--- src/rtl/uart_axil_pkg.sv ---
// Shared AXI4-Lite response codes, engine state encodings and default
// UART-Lite register offsets for the UART bridge.
package uart_axil_pkg;

    localparam logic [1:0] RESP_OKAY   = 2'b00;
    localparam logic [1:0] RESP_EXOKAY = 2'b01;
    localparam logic [1:0] RESP_SLVERR = 2'b10;
    localparam logic [1:0] RESP_DECERR = 2'b11;

    localparam logic [31:0] DEF_RX_ADDR   = 32'h0;
    localparam logic [31:0] DEF_TX_ADDR   = 32'h4;
    localparam logic [31:0] DEF_STAT_ADDR = 32'h8;

    typedef enum logic [1:0] {
        W_IDLE,
        W_REQ,
        W_RESP
    } wr_state_e;

    typedef enum logic [2:0] {
        R_IDLE,
        R_STAT,
        R_STATW,
        R_DATA,
        R_DATAW
    } rd_state_e;

    // Only the two error codes have bit 1 set; OKAY/EXOKAY count as success.
    function automatic logic resp_is_err(input logic [1:0] resp);
        return (resp == RESP_SLVERR) || (resp == RESP_DECERR);
    endfunction

endpackage

--- src/rtl/sync_fifo.sv ---
// Single-clock FIFO with wrap-bit pointers; the head entry is readable
// combinationally so a consumer can latch it the cycle after the push.
module sync_fifo #(
    parameter int DATA_W = 32,
    parameter int DEPTH  = 8
) (
    input  logic              clk,
    input  logic              rstn,
    input  logic              push,
    input  logic [DATA_W-1:0] push_data,
    input  logic              pop,
    output logic [DATA_W-1:0] head,
    output logic              full,
    output logic              empty
);

    localparam int AW = $clog2(DEPTH);

    logic [AW:0]       wr_ptr_q, wr_ptr_d;
    logic [AW:0]       rd_ptr_q, rd_ptr_d;
    logic [DATA_W-1:0] mem [DEPTH];
    logic              push_ok;
    logic              pop_ok;

    always_comb begin
        full     = (wr_ptr_q[AW] != rd_ptr_q[AW]) &&
                   (wr_ptr_q[AW-1:0] == rd_ptr_q[AW-1:0]);
        empty    = (wr_ptr_q == rd_ptr_q);
        pop_ok   = pop && !empty;
        // A pop in the same cycle frees the slot, so a push while full still lands.
        push_ok  = push && (!full || pop_ok);
        wr_ptr_d = push_ok ? wr_ptr_q + 1'b1 : wr_ptr_q;
        rd_ptr_d = pop_ok  ? rd_ptr_q + 1'b1 : rd_ptr_q;
    end

    assign head = mem[rd_ptr_q[AW-1:0]];

    always_ff @(posedge clk) begin
        if (push_ok) begin
            mem[wr_ptr_q[AW-1:0]] <= push_data;
        end
    end

    always_ff @(posedge clk or negedge rstn) begin
        if (!rstn) begin
            wr_ptr_q <= '0;
            rd_ptr_q <= '0;
        end else begin
            wr_ptr_q <= wr_ptr_d;
            rd_ptr_q <= rd_ptr_d;
        end
    end

endmodule

--- src/rtl/uart_axil_bridge.sv ---
// Core-strobe to AXI4-Lite UART-Lite bridge: a FIFO-fed write engine and an
// independent status-polling read engine, each with bounded error retry.
module uart_axil_bridge
    import uart_axil_pkg::*;
#(
    parameter int          DATA_W       = 32,
    parameter int          TX_DEPTH     = 8,
    parameter logic [31:0] RX_ADDR      = DEF_RX_ADDR,
    parameter logic [31:0] TX_ADDR      = DEF_TX_ADDR,
    parameter logic [31:0] STAT_ADDR    = DEF_STAT_ADDR,
    parameter int          RX_VALID_BIT = 0,
    parameter int          MAX_RETRY    = 3
) (
    input  logic                clk,
    input  logic                rstn,
    input  logic                wenable,
    input  logic [DATA_W-1:0]   wdata,
    output logic                tx_full,
    output logic                tx_empty,
    output logic                wdone,
    output logic                werr,
    input  logic                renable,
    output logic                rdone,
    output logic [DATA_W-1:0]   rdata,
    output logic                rerr,
    output logic [31:0]         uart_awaddr,
    output logic                uart_awvalid,
    input  logic                uart_awready,
    output logic [DATA_W-1:0]   uart_wdata,
    output logic [DATA_W/8-1:0] uart_wstrb,
    output logic                uart_wvalid,
    input  logic                uart_wready,
    input  logic [1:0]          uart_bresp,
    input  logic                uart_bvalid,
    output logic                uart_bready,
    output logic [31:0]         uart_araddr,
    output logic                uart_arvalid,
    input  logic                uart_arready,
    input  logic [DATA_W-1:0]   uart_rdata,
    input  logic [1:0]          uart_rresp,
    input  logic                uart_rvalid,
    output logic                uart_rready
);

    localparam int                STRB_W    = DATA_W / 8;
    localparam logic [STRB_W-1:0] WSTRB_LSB = STRB_W'(1);
    localparam int                CNT_W     = $clog2(MAX_RETRY + 2);
    localparam logic [CNT_W-1:0]  MAX_CNT   = CNT_W'(MAX_RETRY);

    logic [DATA_W-1:0] fifo_head;
    logic              fifo_full;
    logic              fifo_empty;
    logic              fifo_pop;

    sync_fifo #(
        .DATA_W (DATA_W),
        .DEPTH  (TX_DEPTH)
    ) u_tx_fifo (
        .clk       (clk),
        .rstn      (rstn),
        .push      (wenable),
        .push_data (wdata),
        .pop       (fifo_pop),
        .head      (fifo_head),
        .full      (fifo_full),
        .empty     (fifo_empty)
    );

    wr_state_e         w_state_q, w_state_d;
    logic              awvalid_q, awvalid_d;
    logic              wvalid_q, wvalid_d;
    logic              bready_q, bready_d;
    logic [DATA_W-1:0] wdata_q, wdata_d;
    logic [CNT_W-1:0]  wcnt_q, wcnt_d;
    logic              wdone_q, wdone_d;
    logic              werr_q, werr_d;

    rd_state_e         r_state_q, r_state_d;
    logic              arvalid_q, arvalid_d;
    logic              rready_q, rready_d;
    logic [31:0]       araddr_q, araddr_d;
    logic [DATA_W-1:0] rdata_q, rdata_d;
    logic [CNT_W-1:0]  rcnt_q, rcnt_d;
    logic              rdone_q, rdone_d;
    logic              rerr_q, rerr_d;

    // Write engine: the FIFO entry stays put until its final response so a
    // retry re-sends the latched copy without touching the FIFO.
    always_comb begin
        w_state_d = w_state_q;
        awvalid_d = awvalid_q;
        wvalid_d  = wvalid_q;
        bready_d  = bready_q;
        wdata_d   = wdata_q;
        wcnt_d    = wcnt_q;
        wdone_d   = 1'b0;
        werr_d    = 1'b0;
        fifo_pop  = 1'b0;
        case (w_state_q)
            W_IDLE: begin
                if (!fifo_empty) begin
                    wdata_d   = fifo_head;
                    awvalid_d = 1'b1;
                    wvalid_d  = 1'b1;
                    wcnt_d    = '0;
                    w_state_d = W_REQ;
                end
            end
            W_REQ: begin
                if (awvalid_q && uart_awready) awvalid_d = 1'b0;
                if (wvalid_q && uart_wready)   wvalid_d  = 1'b0;
                if (!awvalid_d && !wvalid_d) begin
                    bready_d  = 1'b1;
                    w_state_d = W_RESP;
                end
            end
            W_RESP: begin
                if (uart_bvalid) begin
                    bready_d = 1'b0;
                    if (!resp_is_err(uart_bresp)) begin
                        fifo_pop  = 1'b1;
                        wdone_d   = 1'b1;
                        w_state_d = W_IDLE;
                    end else if (wcnt_q < MAX_CNT) begin
                        wcnt_d    = wcnt_q + CNT_W'(1);
                        awvalid_d = 1'b1;
                        wvalid_d  = 1'b1;
                        w_state_d = W_REQ;
                    end else begin
                        fifo_pop  = 1'b1;
                        werr_d    = 1'b1;
                        w_state_d = W_IDLE;
                    end
                end
            end
            default: w_state_d = W_IDLE;
        endcase
    end

    // Read engine: "no data yet" status re-polls forever without consuming
    // retries; only error responses count against MAX_RETRY.
    always_comb begin
        r_state_d = r_state_q;
        arvalid_d = arvalid_q;
        rready_d  = rready_q;
        araddr_d  = araddr_q;
        rdata_d   = rdata_q;
        rcnt_d    = rcnt_q;
        rdone_d   = 1'b0;
        rerr_d    = 1'b0;
        case (r_state_q)
            R_IDLE: begin
                if (renable) begin
                    araddr_d  = STAT_ADDR;
                    arvalid_d = 1'b1;
                    rcnt_d    = '0;
                    r_state_d = R_STAT;
                end
            end
            R_STAT, R_DATA: begin
                if (uart_arready) begin
                    arvalid_d = 1'b0;
                    rready_d  = 1'b1;
                    r_state_d = (r_state_q == R_STAT) ? R_STATW : R_DATAW;
                end
            end
            R_STATW: begin
                if (uart_rvalid) begin
                    rready_d = 1'b0;
                    if (resp_is_err(uart_rresp)) begin
                        if (rcnt_q < MAX_CNT) begin
                            rcnt_d    = rcnt_q + CNT_W'(1);
                            arvalid_d = 1'b1;
                            r_state_d = R_STAT;
                        end else begin
                            rerr_d    = 1'b1;
                            r_state_d = R_IDLE;
                        end
                    end else if (uart_rdata[RX_VALID_BIT]) begin
                        araddr_d  = RX_ADDR;
                        arvalid_d = 1'b1;
                        rcnt_d    = '0;
                        r_state_d = R_DATA;
                    end else begin
                        arvalid_d = 1'b1;
                        r_state_d = R_STAT;
                    end
                end
            end
            R_DATAW: begin
                if (uart_rvalid) begin
                    rready_d = 1'b0;
                    if (!resp_is_err(uart_rresp)) begin
                        rdata_d   = uart_rdata;
                        rdone_d   = 1'b1;
                        r_state_d = R_IDLE;
                    end else if (rcnt_q < MAX_CNT) begin
                        rcnt_d    = rcnt_q + CNT_W'(1);
                        arvalid_d = 1'b1;
                        r_state_d = R_DATA;
                    end else begin
                        rerr_d    = 1'b1;
                        r_state_d = R_IDLE;
                    end
                end
            end
            default: r_state_d = R_IDLE;
        endcase
    end

    always_ff @(posedge clk or negedge rstn) begin
        if (!rstn) begin
            w_state_q <= W_IDLE;
            awvalid_q <= 1'b0;
            wvalid_q  <= 1'b0;
            bready_q  <= 1'b0;
            wdata_q   <= '0;
            wcnt_q    <= '0;
            wdone_q   <= 1'b0;
            werr_q    <= 1'b0;
            r_state_q <= R_IDLE;
            arvalid_q <= 1'b0;
            rready_q  <= 1'b0;
            araddr_q  <= STAT_ADDR;
            rdata_q   <= '0;
            rcnt_q    <= '0;
            rdone_q   <= 1'b0;
            rerr_q    <= 1'b0;
        end else begin
            w_state_q <= w_state_d;
            awvalid_q <= awvalid_d;
            wvalid_q  <= wvalid_d;
            bready_q  <= bready_d;
            wdata_q   <= wdata_d;
            wcnt_q    <= wcnt_d;
            wdone_q   <= wdone_d;
            werr_q    <= werr_d;
            r_state_q <= r_state_d;
            arvalid_q <= arvalid_d;
            rready_q  <= rready_d;
            araddr_q  <= araddr_d;
            rdata_q   <= rdata_d;
            rcnt_q    <= rcnt_d;
            rdone_q   <= rdone_d;
            rerr_q    <= rerr_d;
        end
    end

    assign tx_full      = fifo_full;
    assign tx_empty     = fifo_empty && (w_state_q == W_IDLE);
    assign wdone        = wdone_q;
    assign werr         = werr_q;
    assign rdone        = rdone_q;
    assign rdata        = rdata_q;
    assign rerr         = rerr_q;
    assign uart_awaddr  = TX_ADDR;
    assign uart_awvalid = awvalid_q;
    assign uart_wdata   = wdata_q;
    assign uart_wstrb   = WSTRB_LSB;
    assign uart_wvalid  = wvalid_q;
    assign uart_bready  = bready_q;
    assign uart_araddr  = araddr_q;
    assign uart_arvalid = arvalid_q;
    assign uart_rready  = rready_q;

endmodule

--- config.mk ---
export PLATFORM = ihp-sg13g2
export DESIGN_NAME = uart_axil_bridge
export DESIGN_NICKNAME = d
export VERILOG_FILES = /design/src/rtl/uart_axil_pkg.sv /design/src/rtl/sync_fifo.sv /design/src/rtl/uart_axil_bridge.sv
export SDC_FILE = /design/constraint.sdc
export NUM_CORES = 1
export LEC_CHECK = 0
export CORE_ASPECT_RATIO = 1.75
export CORE_MARGIN = 20
export CORE_UTILIZATION = 65
export DETAILED_ROUTE_END_ITERATION = 16
export DONT_BUFFER_PORTS = 1
export PLACE_DENSITY_LB_ADDON = 0.1
export SLEW_MARGIN = 20
export SYNTH_ARGS = -nofsm -noshare
export SYNTH_HDL_FRONTEND = slang
export SYNTH_SLANG_ARGS = --single-unit
--- constraint.sdc ---
create_clock -name clk -period 2.4 [get_ports clk]
set_input_delay 0.24 -clock clk [delete_from_list [all_inputs] [get_ports clk]]
set_output_delay 0.24 -clock clk [all_outputs]
set_load 0.01 [all_outputs]
; After elaboration in Yosys (flattened, before gate mapping)
; Memory sizes are Yosys's and may differ from the RTL's. A register that Yosys moved wholly into a read port is not among the register bits.
; Cells that the tools add are included.
[word_totals]
in_bits = 77
ramBits = 256
memories = 1
out_inout_bits = 143
register_bits = 92
[mem_list]
columns = memory, words, word_bits, rd, rd_ports_with_merged_regs, wr, line
row1 = u_tx_fifo.mem, 8, 32, 1, 1, 1, sync_fifo.sv:21  ; logic [DATA_W-1:0] mem [DEPTH];
[classes]
bitwise_logic = 2
add_sub_neg = 4
reduce_logical = 37
order_cmp = 2
mux = 78
n_eq_ne = 27
[ops]
columns = op, n
row1 = two-way mux 32 bit, 4
row2 = case mux 32 bit (2 select lines), 1
row3 = two-way mux 3 bit, 17
row4 = two-way mux 1 bit, 41
row5 = "inequality test 2 bit, second input constant", 12
row6 = AND reduction 5 bit, 3
row7 = two-way mux 2 bit, 6
row8 = case mux 3 bit (4 select lines), 1
row9 = AND reduction 3 bit, 4
row10 = AND reduction 6 bit, 2
row11 = "equality test 2 bit, second input constant", 5
row12 = case mux 3 bit (3 select lines), 1
row13 = "adder 4 x 1 -> 4 bit, second input constant", 2
row14 = nonzero test 2 bit, 4
row15 = logical AND 1 bit, 7
row16 = "adder 3 x 1 -> 3 bit, second input constant", 2
row17 = "equality test 3 x 2 -> 1 bit, second input constant", 2
row18 = "< comparator 3 x 2 -> 1 bit, second input constant", 2
row19 = case mux 1 bit (3 select lines), 2
row20 = case mux 2 bit (3 select lines), 1
row21 = case mux 3 bit (2 select lines), 1
row22 = nonzero test 3 bit, 2
row23 = logical NOT 1 bit, 5
row24 = equality test 4 bit, 1
row25 = other kinds (17), 22

; Longest topological paths before layout
; Gate-level depths: netlist of run 1.
[depth]
depth_word = 10
mapped_depth = 9

; Cells and area by module
; From an unflattened synthesis of run 1, not the netlist that was laid out.
[unflattened]
hier_cells = 1103
hier_area_um2 = 29483.8
[modules_own_cells]
columns = module, instances, seq_area_each_um2, area_per_inst_um2, cells_per_inst
row1 = sync_fifo, 1, 12933.0, 22462.3, 763
row2 = uart_axil_bridge, 1, 4164.0, 7021.5, 340

; Worst setup path before layout of run 1
; OpenSTA, ideal clock, no wires.
[synth_timing]
path_type = reg2reg
from = reg u_tx_fifo.rd_ptr_q[2]
to = mem u_tx_fifo.mem[3][10]
stages_incl_launch_ff = 9
t_arrival_ns = 1.083
slack_ns = 1.194
setup_ns = 0.122
period_less_slack_ns = 1.206
required_ns = 2.278
path_cell_list = dfrbpq_1 -> buf_8 -> xnor2_1 -> nand4_1 -> buf_4 -> o21ai_1 -> buf_8 -> buf_16 -> mux2_1
[synth_via]
elab_chain_cells = 7
[synth_lines]
columns = item, line
row1 = start: declaration, sync_fifo.sv:20  ; logic [AW:0] rd_ptr_q, rd_ptr_d;
row2 = start signal: assignment, sync_fifo.sv:50  ; rd_ptr_q <= rd_ptr_d;
row3 = equality test 4 bit or equality test 3 bit (tied branches), "sync_fifo.sv:28, sync_fifo.sv:27"
row4 = logical NOT 1 bit or logical AND 1 bit (tied branches), "sync_fifo.sv:29, sync_fifo.sv:26"
row5 = logical AND 1 bit or logical NOT 1 bit (tied branches), "sync_fifo.sv:29, sync_fifo.sv:31"
row6 = logical OR 1 bit (*), sync_fifo.sv:31  ; push_ok = push && (!full || pop_ok);
row7 = logical AND 1 bit (*), sync_fifo.sv:31
row8 = two-way mux 1 bit (*), sync_fifo.sv:39  ; if (push_ok) begin
row9 = two-way mux 1 bit (implied by the code) (*), sync_fifo.sv:40  ; mem[wr_ptr_q[AW-1:0]] <= push_data;
row10 = end: declaration, sync_fifo.sv:21
; Every way passes the cells marked *; elsewhere a longest branch is shown, timed or not.

; Worst setup path in the final report of run 1
[layout_timing]
from = reg u_tx_fifo.rd_ptr_q[0]
to = mem u_tx_fifo.mem[4][14]
; Same word-level chain as after synthesis.

==> flow_summary.toml, run 1 <==
[run_status]
status = "complete, no violations"

[final_layout]
insertedDiodeCount = 0
drive_gt1_share_pct = 5.357
nets = 1474
area_growth_pct = 11.77

[worst_setup_path]
reg2reg_slack_ps = 400
r2r_start = "u_tx_fifo.rd_ptr_q[0]$_DFFE_PN0P_"
startpoint = "u_tx_fifo.rd_ptr_q[0]$_DFFE_PN0P_"
rr_endpoint = "u_tx_fifo.mem[4][14]$_DFFE_PP_"
reg2reg_depth = 5
critPathCaptureType = "flop"
crit_type = "flop to flop"
required_ps = 2550
arrival_ps = 2150
critPathLaunchType = "flop"
crit_path_max_fanout = 8
cp-endpoint = "u_tx_fifo.mem[4][14]$_DFFE_PP_"

[detailed_routing]
wl_metal3_um = 21290
antenna_left = 0
firstDrtPassIters = 4
via_per_inst = 6.099
dr.first_iter.drc_count = 455
vias = 8538
drt_wl_total_um = 47370
routed-wl-metal4_um = 693
wl_metal2_um = 25390
drc_errors = 0
wl_per_cell_um = 33.84

[global_routing]
antenna_found_initial = 0
grt_pass1_vias = 9295
overflow = 0
grt_max_degree = 94
grt_usage_pct = 9.666
grt_pass1_wl_um = 72060

[synth]
synthCells = 1106
synth_top_area_cell = "dfrbpq_1"
syn_area_per_cell_um2 = 26.90
synth.area.top_cells = "dfrbpq_1 57%, mux2_1 22%, mux4_1 8.2%"
synthSimpleGateAreaFrac_pct = 2.787
ys.flop_type = "dfrbpq_1"
yosysSeqAreaShare_pct = 57.48
yosys.cell_types.count = 34
synth.top_cell.area_share_pct = 57.48
ys.warnings.count = 1
synth_comb_area_leader = "multiplexers"
ys_ff_latch = 349
synth_xor_area_share_pct = 0.6831
synth_common_cells = "353 x mux2_1, 349 x dfrbpq_1, 117 x buf_1"
synth_compound_area_share_pct = 1.476
netlist_area_um2 = 29750
synthMuxAreaShare_pct = 29.73
synth_most_common_cell = "mux2_1"

[timing]
fmaxAchievable_mhz = 499.0
relSlewSlack_pct = 79.14
finalSetupViolCount = 0
layout_min_cycle_time_ps = 2004
drv_fanout = 0
rsz0062_at_grt = "no"
finClkSkew_ps = 5.945
worst_pin_slew_ps = 523.1
hold_viol = 0
slew_violations = 0
hold-worst-slack_ps = 47.49
fin_crit_sh_pct = 83.50
setup_tns_ps = 0

[clock_network]
postCtsHoldBufs = 1
clk_latency_ps = 270
clk_pin_slew_ps = 20
clockBufferDepth = 3
cts_sinks = 349
cts_buffers = 53
cts_tree = "built"
cts_setup_buffers = 0
ctsResizeCount = 0
h-tree-depth = 3
cts_root_buf = "buf_16"

[placement]
dp_hpwl_um = 35120
routabilityCongestion = 0.5918
io_buffer_count = 0

[worst_hold_path]
worstHoldStart = "uart_bvalid"
worstHoldPathType = "input port to flop"

[floorplanning]
start_util_pct = 65.94
rows = 74
die_w_um = 201.7
fp.dieH_um = 323
die_area_um2 = 65150
io_pins = 220
coreArea_um2 = 45110
taps = 0

[job]
maxCapViolCount = 0

[pwr]
ir_drop_mv = 9.767
p_leak_uw = 1.013
p_per_area_nw_per_um2 = 713.7
==> kinds of logic (layout without fill, tap and decap cells) <==
family,after synthesis,in the layout
buf+inv,194,167
simple gates,88,88
flops,349,349
compound gates,42,42
mux,417,417
xor+xnor,14,14
other cells,2,323
==> worst min path at each step <==
stage / to / depth (start not counted)
3_5_place_dp: wcnt_q[2]$_DFFE_PN0P_ / 1
5_1_grt: r_state_q[2]$_DFFE_PN0P_ / 1
3_3_place_gp: wcnt_q[2]$_DFFE_PN0P_ / 1
4_1_cts: uart_bready$_DFFE_PN0P_ / 1
6_report: uart_bready$_DFFE_PN0P_ / 1
2_1_floorplan: wcnt_q[2]$_DFFE_PN0P_ / 1
==> through the flow <==
step / instance area (um^2) / util, % / setup slack (ps) / cells / power (uW)
3_3_place_gp: 30620 / 67.88 / 382.9 / 1341 / 18490
6_report: 33250 / 73.70 / 395.9 / 1400 / 23730
3_5_place_dp: 30620 / 67.88 / 348.4 / 1341 / 18660
2_1_floorplan: 32080 / - / 1194 / 1427 / 17750
5_1_grt: 33250 / 73.70 / 226.0 / 1400 / 24680
4_1_cts: 33250 / 73.70 / 334.5 / 1400 / 23860
==> sequential cells by signal (all words and copies together) (netlist names), 2 cells and up <==
signal,cells
r_state_q,3
rcnt_q,3
rdata,32
u_tx_fifo.mem,256
u_tx_fifo.rd_ptr_q,4
u_tx_fifo.wr_ptr_q,4
uart_wdata,32
w_state_q,2
wcnt_q,3
==> layout by cell type (no fill, tap or decap), drive strengths merged, types with 10 or more instances in the layout <==
| cell | count |
|---|---|
| a21oi | 15 |
| buf | 150 |
| dfrbpq | 349 |
| inv | 16 |
| mux2 | 353 |
| mux4 | 64 |
| nand3 | 13 |
| nor2 | 11 |
| o21ai | 15 |
| tiehi | 258 |
| tielo | 65 |
| xnor2 | 10 |
==> layer usage <==
metal   global-route usage, %  share of wire [%]  up-vias
Metal1                      -                  -     4504
Metal2                  24.50                 54     3944
Metal3                  15.19                 45       90
Metal4                0.08216                1.5        0
Metal5                      0                  0        -
==> layout make-up <==
type / count / area (um^2)
clock buffers: 58 / 2609
inverters: 16 / 99.79
flip-flops and latches: 349 / 17100
multi-input cells: 561 / 10310
repair buffers: 93 / 783.8
tie cells: 323 / 2344
fillers: 1670 / 11860
==> worst max-delay path, cell delays in order (launching register included) <==
cell	delay, ps
dfrbpq_1	330
xnor2_1	160
nand4_1	260
o21ai_1	470
buf_1	410
mux2_1	240
==> power by group <==
group	switching, uW	total [uW]	internal [uW]
logic	1980	5610	3630
clock network	1690	5170	3480
registers	1190	13000	11800
Power figures use the tool's default switching activity.
==> run 2: changes to the inputs <==
Settings changed: ABC_AREA set to 1, CORE_UTILIZATION 65 to 63.
Clock period 2.4 ns to 2 ns, I/O delays scaled along.
==> flow_summary.toml, run 2 <==
[pwr]
combPwrFrac_pct = 25.0
p_per_area_nw_per_um2 = 766.1
seq_power_share_pct = 52.9
switchingPower_uw = 7522
power.share.clock_pct = 22.0
sw_frac_of_total_pct = 26.54
p_leak_uw = 1.088
internal_power_uw = 20820
ir_drop_mv = 15.06

[synth]
syn_area_per_cell_um2 = 16.10
synth.area.top_cells = "dfrbpq_1 53%, nand2_1 15%, nand2_2 6.1%"
netlist_area_um2 = 32250
synth.top_cell.area_share_pct = 53.01
ys.flop_type = "dfrbpq_1"
synthCells = 2003
yosysSeqAreaShare_pct = 53.01
ys.warnings.count = 1
synth_common_cells = "665 x nand2_1, 349 x dfrbpq_1, 182 x nand2_2"
yosys.cell_types.count = 30
synth_most_common_cell = "nand2_1"
synth_top_area_cell = "dfrbpq_1"
ys_ff_latch = 349

[clock_network]
cts_sinks = 349
cts_buffers = 53
clk_pin_slew_ps = 20
clockBufferDepth = 3
clk_latency_ps = 280
cts_root_buf = "buf_16"
cts_tree = "built"
h-tree-depth = 3

[timing]
layout_min_cycle_time_ps = 1832
finalSetupViolCount = 0
setup_tns_ps = 0
slew_violations = 0
worst_pin_slew_ps = 641.1
hold-worst-slack_ps = 23.33
fmaxAchievable_mhz = 545.7
drv_fanout = 0
rsz0062_at_grt = "no"
relSlewSlack_pct = 74.43
finClkSkew_ps = 6.836
fin_crit_sh_pct = 91.62
hold_viol = 0
timing.final.ws_setup_ps = 167.5

[final_layout]
fillCellCount = 2242
nets = 2469
fin_area_um2 = 37000
area_growth_pct = 14.70
regArea_um2 = 17100
final_core_util_pct = 73.43
final_cell_mix = "665 x nand2_1, 349 x dfrbpq_1, 258 x tiehi"
drive_gt1_share_pct = 12.44
multi_input_area_um2 = 11820
final_common_cell = "nand2_1"
largest_reg_flops = 256
insertedDiodeCount = 0

[detailed_routing]
wl_metal2_um = 36040
wl_per_cell_um = 28.46
firstDrtPassIters = 5
drc_errors = 0
routed-wl-metal4_um = 4191
drt_wl_total_um = 68170
dr.first_iter.drc_count = 795
via_per_inst = 5.768
wl_metal3_um = 27940
antenna_left = 0
vias = 13810

[global_routing]
grt_usage_pct = 12.33
grt_pass1_vias = 13490
antenna_found_initial = 0
grt_pass1_wl_um = 101300
overflow = 0
grt_max_degree = 94

[floorplanning]
die_area_um2 = 71610
coreArea_um2 = 50380
start_util_pct = 64.02
rows = 78
fp.dieH_um = 339.3
die_w_um = 211.0
taps = 0
io_pins = 220

[placement]
dp_slack_ps = 172.8
place_area_um2 = 33220
dp_hpwl_um = 48810
io_buffer_count = 0
routabilityCongestion = 0.5480

[worst_hold_path]
worstHoldPathType = "input port to flop"
whs_path_depth = 2

[worst_setup_path]
reg2reg_slack_ps = 170
critPathCaptureType = "flop"
reg2reg_depth = 11
arrival_ps = 1990
startpoint = "wcnt_q[0]$_DFFE_PN0P_"
required_ps = 2160
crit_type = "flop to flop"
rr_endpoint = "u_tx_fifo.mem[0][28]$_DFFE_PP_"
critPathLaunchType = "flop"
cp-endpoint = "u_tx_fifo.mem[0][28]$_DFFE_PP_"
crit_path_max_fanout = 8
r2r_start = "wcnt_q[0]$_DFFE_PN0P_"

[job]
maxCapViolCount = 0

[run_status]
status = "complete, no violations"
run 2: worst min-delay path by stage:
stage | startpoint | endpoint | slack, ps
global placement | wcnt_q[2]$_DFFE_PN0P_ | wcnt_q[2]$_DFFE_PN0P_ | 280
floorplan | wcnt_q[2]$_DFFE_PN0P_ | wcnt_q[2]$_DFFE_PN0P_ | 260
finish | wdata[3] | u_tx_fifo.mem[2][3]$_DFFE_PP_ | 20
detailed placement | wcnt_q[2]$_DFFE_PN0P_ | wcnt_q[2]$_DFFE_PN0P_ | 270
global route | rstn | uart_araddr[3]$_DFFE_PN1P_ | 0.5
CTS | wdata[28] | u_tx_fifo.mem[2][28]$_DFFE_PP_ | 0.005
run 2: cell families (layout without fill, tap and decap cells):
logic type,after synthesis,count (layout),share of synthesized area (%)
xor gates and xnor gates,7,7,0.3150
muxes,39,39,2.194
DFF,349,349,53.01
other,2,323,0.04500
AOI/OAI and AO/OA,204,204,6.265
buffers and inverters,318,389,10.34
and+or+nand+nor,1084,1084,27.83
run 2: repair_timing:
| item | in CTS | in global routing |
|---|---|---|
| hold buffers | 50 | 19 |
| endpoints found under the setup margin | 0 | 44 |
| setup buffers | 0 | 3 |
| hold endpoints to repair | 78 | 22 |
| resized for setup | 0 | 2 |
run 2: cell type report:
| type | instances | area share [%] |
|---|---|---|
| timing repair buffer | 233 | 7.003 |
| sequential | 349 | 46.21 |
| multi-input combinational | 1334 | 31.94 |
| inverter | 98 | 1.457 |
| clock buffer | 58 | 7.052 |
| tie | 323 | 6.336 |
run 2: power groups by stage:
stage          combinational [uW]  clock (uW)  sequential, uW
4_1_cts                      7030        6270           15000
3_3_place_gp                 6670           0           15000
5_1_grt                      7930        6520           15200
2_1_floorplan                5510           0           14600
6_report                     7090        6250           15000
3_5_place_dp                 6870           0           15100
run 2: worst max-delay path, stage by stage (launching register included):
cell	delay, ps
dfrbpq_1	200
a21oi_1	130
nand2_1	80
nand2_2	60
nand3_1	130
buf_1	160
nand3_1	210
nor2b_2	240
buf_4	210
buf_4	170
nand2_2	70
nand2_2	40
run 2: routing by layer:
layer	global-route usage, %	share of wire, %	up-vias
Metal1	-	-	6961
Metal2	32.81	53	6343
Metal3	17.70	41	508
Metal4	0.4997	6.1	2
Metal5	0	0.0015	-
run 2: metrics by stage:
stage | cells | power [uW]
after floorplan | 2324 | 20130
after global placement | 2265 | 21650
after detailed placement | 2265 | 21950
after CTS | 2373 | 28320
after global routing | 2395 | 29670
final | 2395 | 28340
==> run 3: changes to the inputs <==
Settings changed: RECOVER_POWER set to 100.
==> flow_summary.toml, run 3 (same netlist as run 2, synthesis figures left out) <==
[pwr]
internal_power_uw = 20740
power.share.clock_pct = 22.1
p_leak_uw = 1.094
ir_drop_mv = 14.47
seq_power_share_pct = 53.1
combPwrFrac_pct = 24.7
switchingPower_uw = 7495
p_per_area_nw_per_um2 = 769.5
sw_frac_of_total_pct = 26.54

[worst_setup_path]
critPathLaunchType = "flop"
cpMostUsedCell = "nand2_2"
crit_path_max_fanout = 7
crit_chain = "inv_1 > nand2_2 > nor2_2 > nand2_2 > nand3_1 > buf_1 > nand3_1 > nor2b_2 > buf_4 > buf_1 > nand2_2 > nand2_2"
critPathCaptureType = "flop"
crit_type = "flop to flop"
arrival_ps = 2010
startpoint = "w_state_q[0]$_DFFE_PN0P_"
cp_num_buf_inv = 4
cpMaxStageDelayCell = "nor2b_2"
cp_top_family = "simple AND/OR/NAND/NOR gates"
required_ps = 2160
critPathMaxStageDelay_ps = 250
r2r_start = "w_state_q[0]$_DFFE_PN0P_"

[global_routing]
grtUsagemetal2_pct = 32.81
grt_usage_pct = 12.33
use_metal4_pct = 0.4997
grt_pass1_wl_um = 101300
grtUsagemetal3_pct = 17.70
overflow = 0
grt-busiest-layer = "Metal2"
antenna_found_initial = 0
grt_max_degree = 94
grt_pass1_vias = 13490

[placement]
dp_slack_ps = 172.8
io_buffer_count = 0
routabilityCongestion = 0.5480
dp_hpwl_um = 48810

[final_layout]
drive_gt1_share_pct = 9.478
fillCellCount = 2287
insertedDiodeCount = 0
nets = 2469
regArea_um2 = 17100
largest_reg_flops = 256
area_growth_pct = 13.77
final_cell_mix = "719 x nand2_1, 349 x dfrbpq_1, 258 x tiehi"
final_common_cell = "nand2_1"
multi_input_area_um2 = 11620

[timing]
hold_viol = 0
timing.final.ws_setup_ps = 149.2
finalSetupViolCount = 0
finClkSkew_ps = 7.011
worst_pin_slew_ps = 697.4
relSlewSlack_pct = 72.19
fmaxAchievable_mhz = 540.3
fin_crit_sh_pct = 92.54
drv_fanout = 0
hold-worst-slack_ps = 24.54
layout_min_cycle_time_ps = 1851
slew_violations = 0
setup_tns_ps = 0

[job]
maxCapViolCount = 0

[detailed_routing]
drc_errors = 0
drt_wl_total_um = 68150
antenna_left = 0
dr.first_iter.drc_count = 735
vias = 13810
via_per_inst = 5.767
firstDrtPassIters = 5
wl_per_cell_um = 28.45

[floorplanning]
io_pins = 220
start_util_pct = 64.02
fp.dieH_um = 339.3
coreArea_um2 = 50380
die_area_um2 = 71610
taps = 0
rows = 78
die_w_um = 211.0

[clock_network]
clockBufferDepth = 3
h-tree-depth = 3
cts_root_buf = "buf_16"
cts_tree = "built"
cts_buffers = 53
cts_sinks = 349
clk_pin_slew_ps = 20
clk_latency_ps = 270

[worst_hold_path]
worstHoldPathType = "input port to flop"
worstHoldStart = "wdata[14]"

[run_status]
status = "complete, no violations"
-- run 3: cell count changes in the layout (fill, tap and decap cells not counted) --
cell,previous run,this run
buf_4,16,11
nand2_1,665,719
inv_1,95,97
inv_2,3,1
nor2b_2,6,5
buf_2,24,18
buf_8,8,5
nor2b_1,48,49
nand2_2,182,128
buf_1,117,131
-- run 3: final timing paths --
path	to	depth (start not counted)	slack, ps
min	u_tx_fifo.mem[2][14]$_DFFE_PP_	2	20
max in group asynchronous	uart_wdata[29]$_DFFE_PN0P_	0	1900
max reg2reg	u_tx_fifo.mem[0][15]$_DFFE_PP_	12	150
min reg2reg	wcnt_q[2]$_DFFE_PN0P_	1	270
max	u_tx_fifo.mem[0][15]$_DFFE_PP_	12	150
min in group asynchronous	uart_arvalid$_DFFE_PN0P_	0	30
-- run 3: per-stage QoR --
stage / cells / util (%) / area, um^2 / total power (uW)
2_1_floorplan: 2324 / - / 34580 / 20130
3_3_place_gp: 2265 / 65.93 / 33220 / 21650
3_5_place_dp: 2265 / 65.93 / 33220 / 21950
4_1_cts: 2373 / 72.73 / 36640 / 28320
5_1_grt: 2395 / 72.84 / 36700 / 29550
6_report: 2395 / 72.84 / 36700 / 28240
-- run 3: final cells by class --
class                      count  share of cell area [%]
sequential                   349                   46.59
inverter                      98                   1.459
clock buffer                  58                   7.110
tie                          323                   6.388
multi-input combinational   1334                   31.65
timing repair buffer         233                   6.799
-- run 3: per-layer routing --
| metal | vias to the layer above | part of all wire (%) | routed length [um] |
|---|---|---|---|
| Metal5 | - | 0.044 | 30 |
| Metal4 | 2 | 6.2 | 4195 |
| Metal3 | 506 | 41 | 28060 |
| Metal2 | 6345 | 53 | 35860 |
| Metal1 | 6958 | - | - |
-- run 3: repair_timing --
item,in CTS,in global routing
endpoints found under the setup margin,0,44
setup buffers,0,3
hold buffers,50,19
resized for setup,0,2
endpoints found under the hold margin,78,22
-- run 3: worst reg2reg max path: stages (launching register included) --
cell      delay [ps]
dfrbpq_1         170
inv_1             70
nand2_2           90
nor2_2            80
nand2_2           70
nand3_1          140
buf_1            170
nand3_1          210
nor2b_2          250
buf_4            210
buf_1            180
nand2_2           80
nand2_2           30
-- run 3: power groups by stage --
stage / combinational [uW] / clock, uW / sequential (uW)
after floorplan: 5510 / 0 / 14600
after global placement: 6670 / 0 / 15000
after detailed placement: 6870 / 0 / 15100
after CTS: 7030 / 6270 / 15000
after global routing: 7810 / 6520 / 15200
final: 6980 / 6250 / 15000
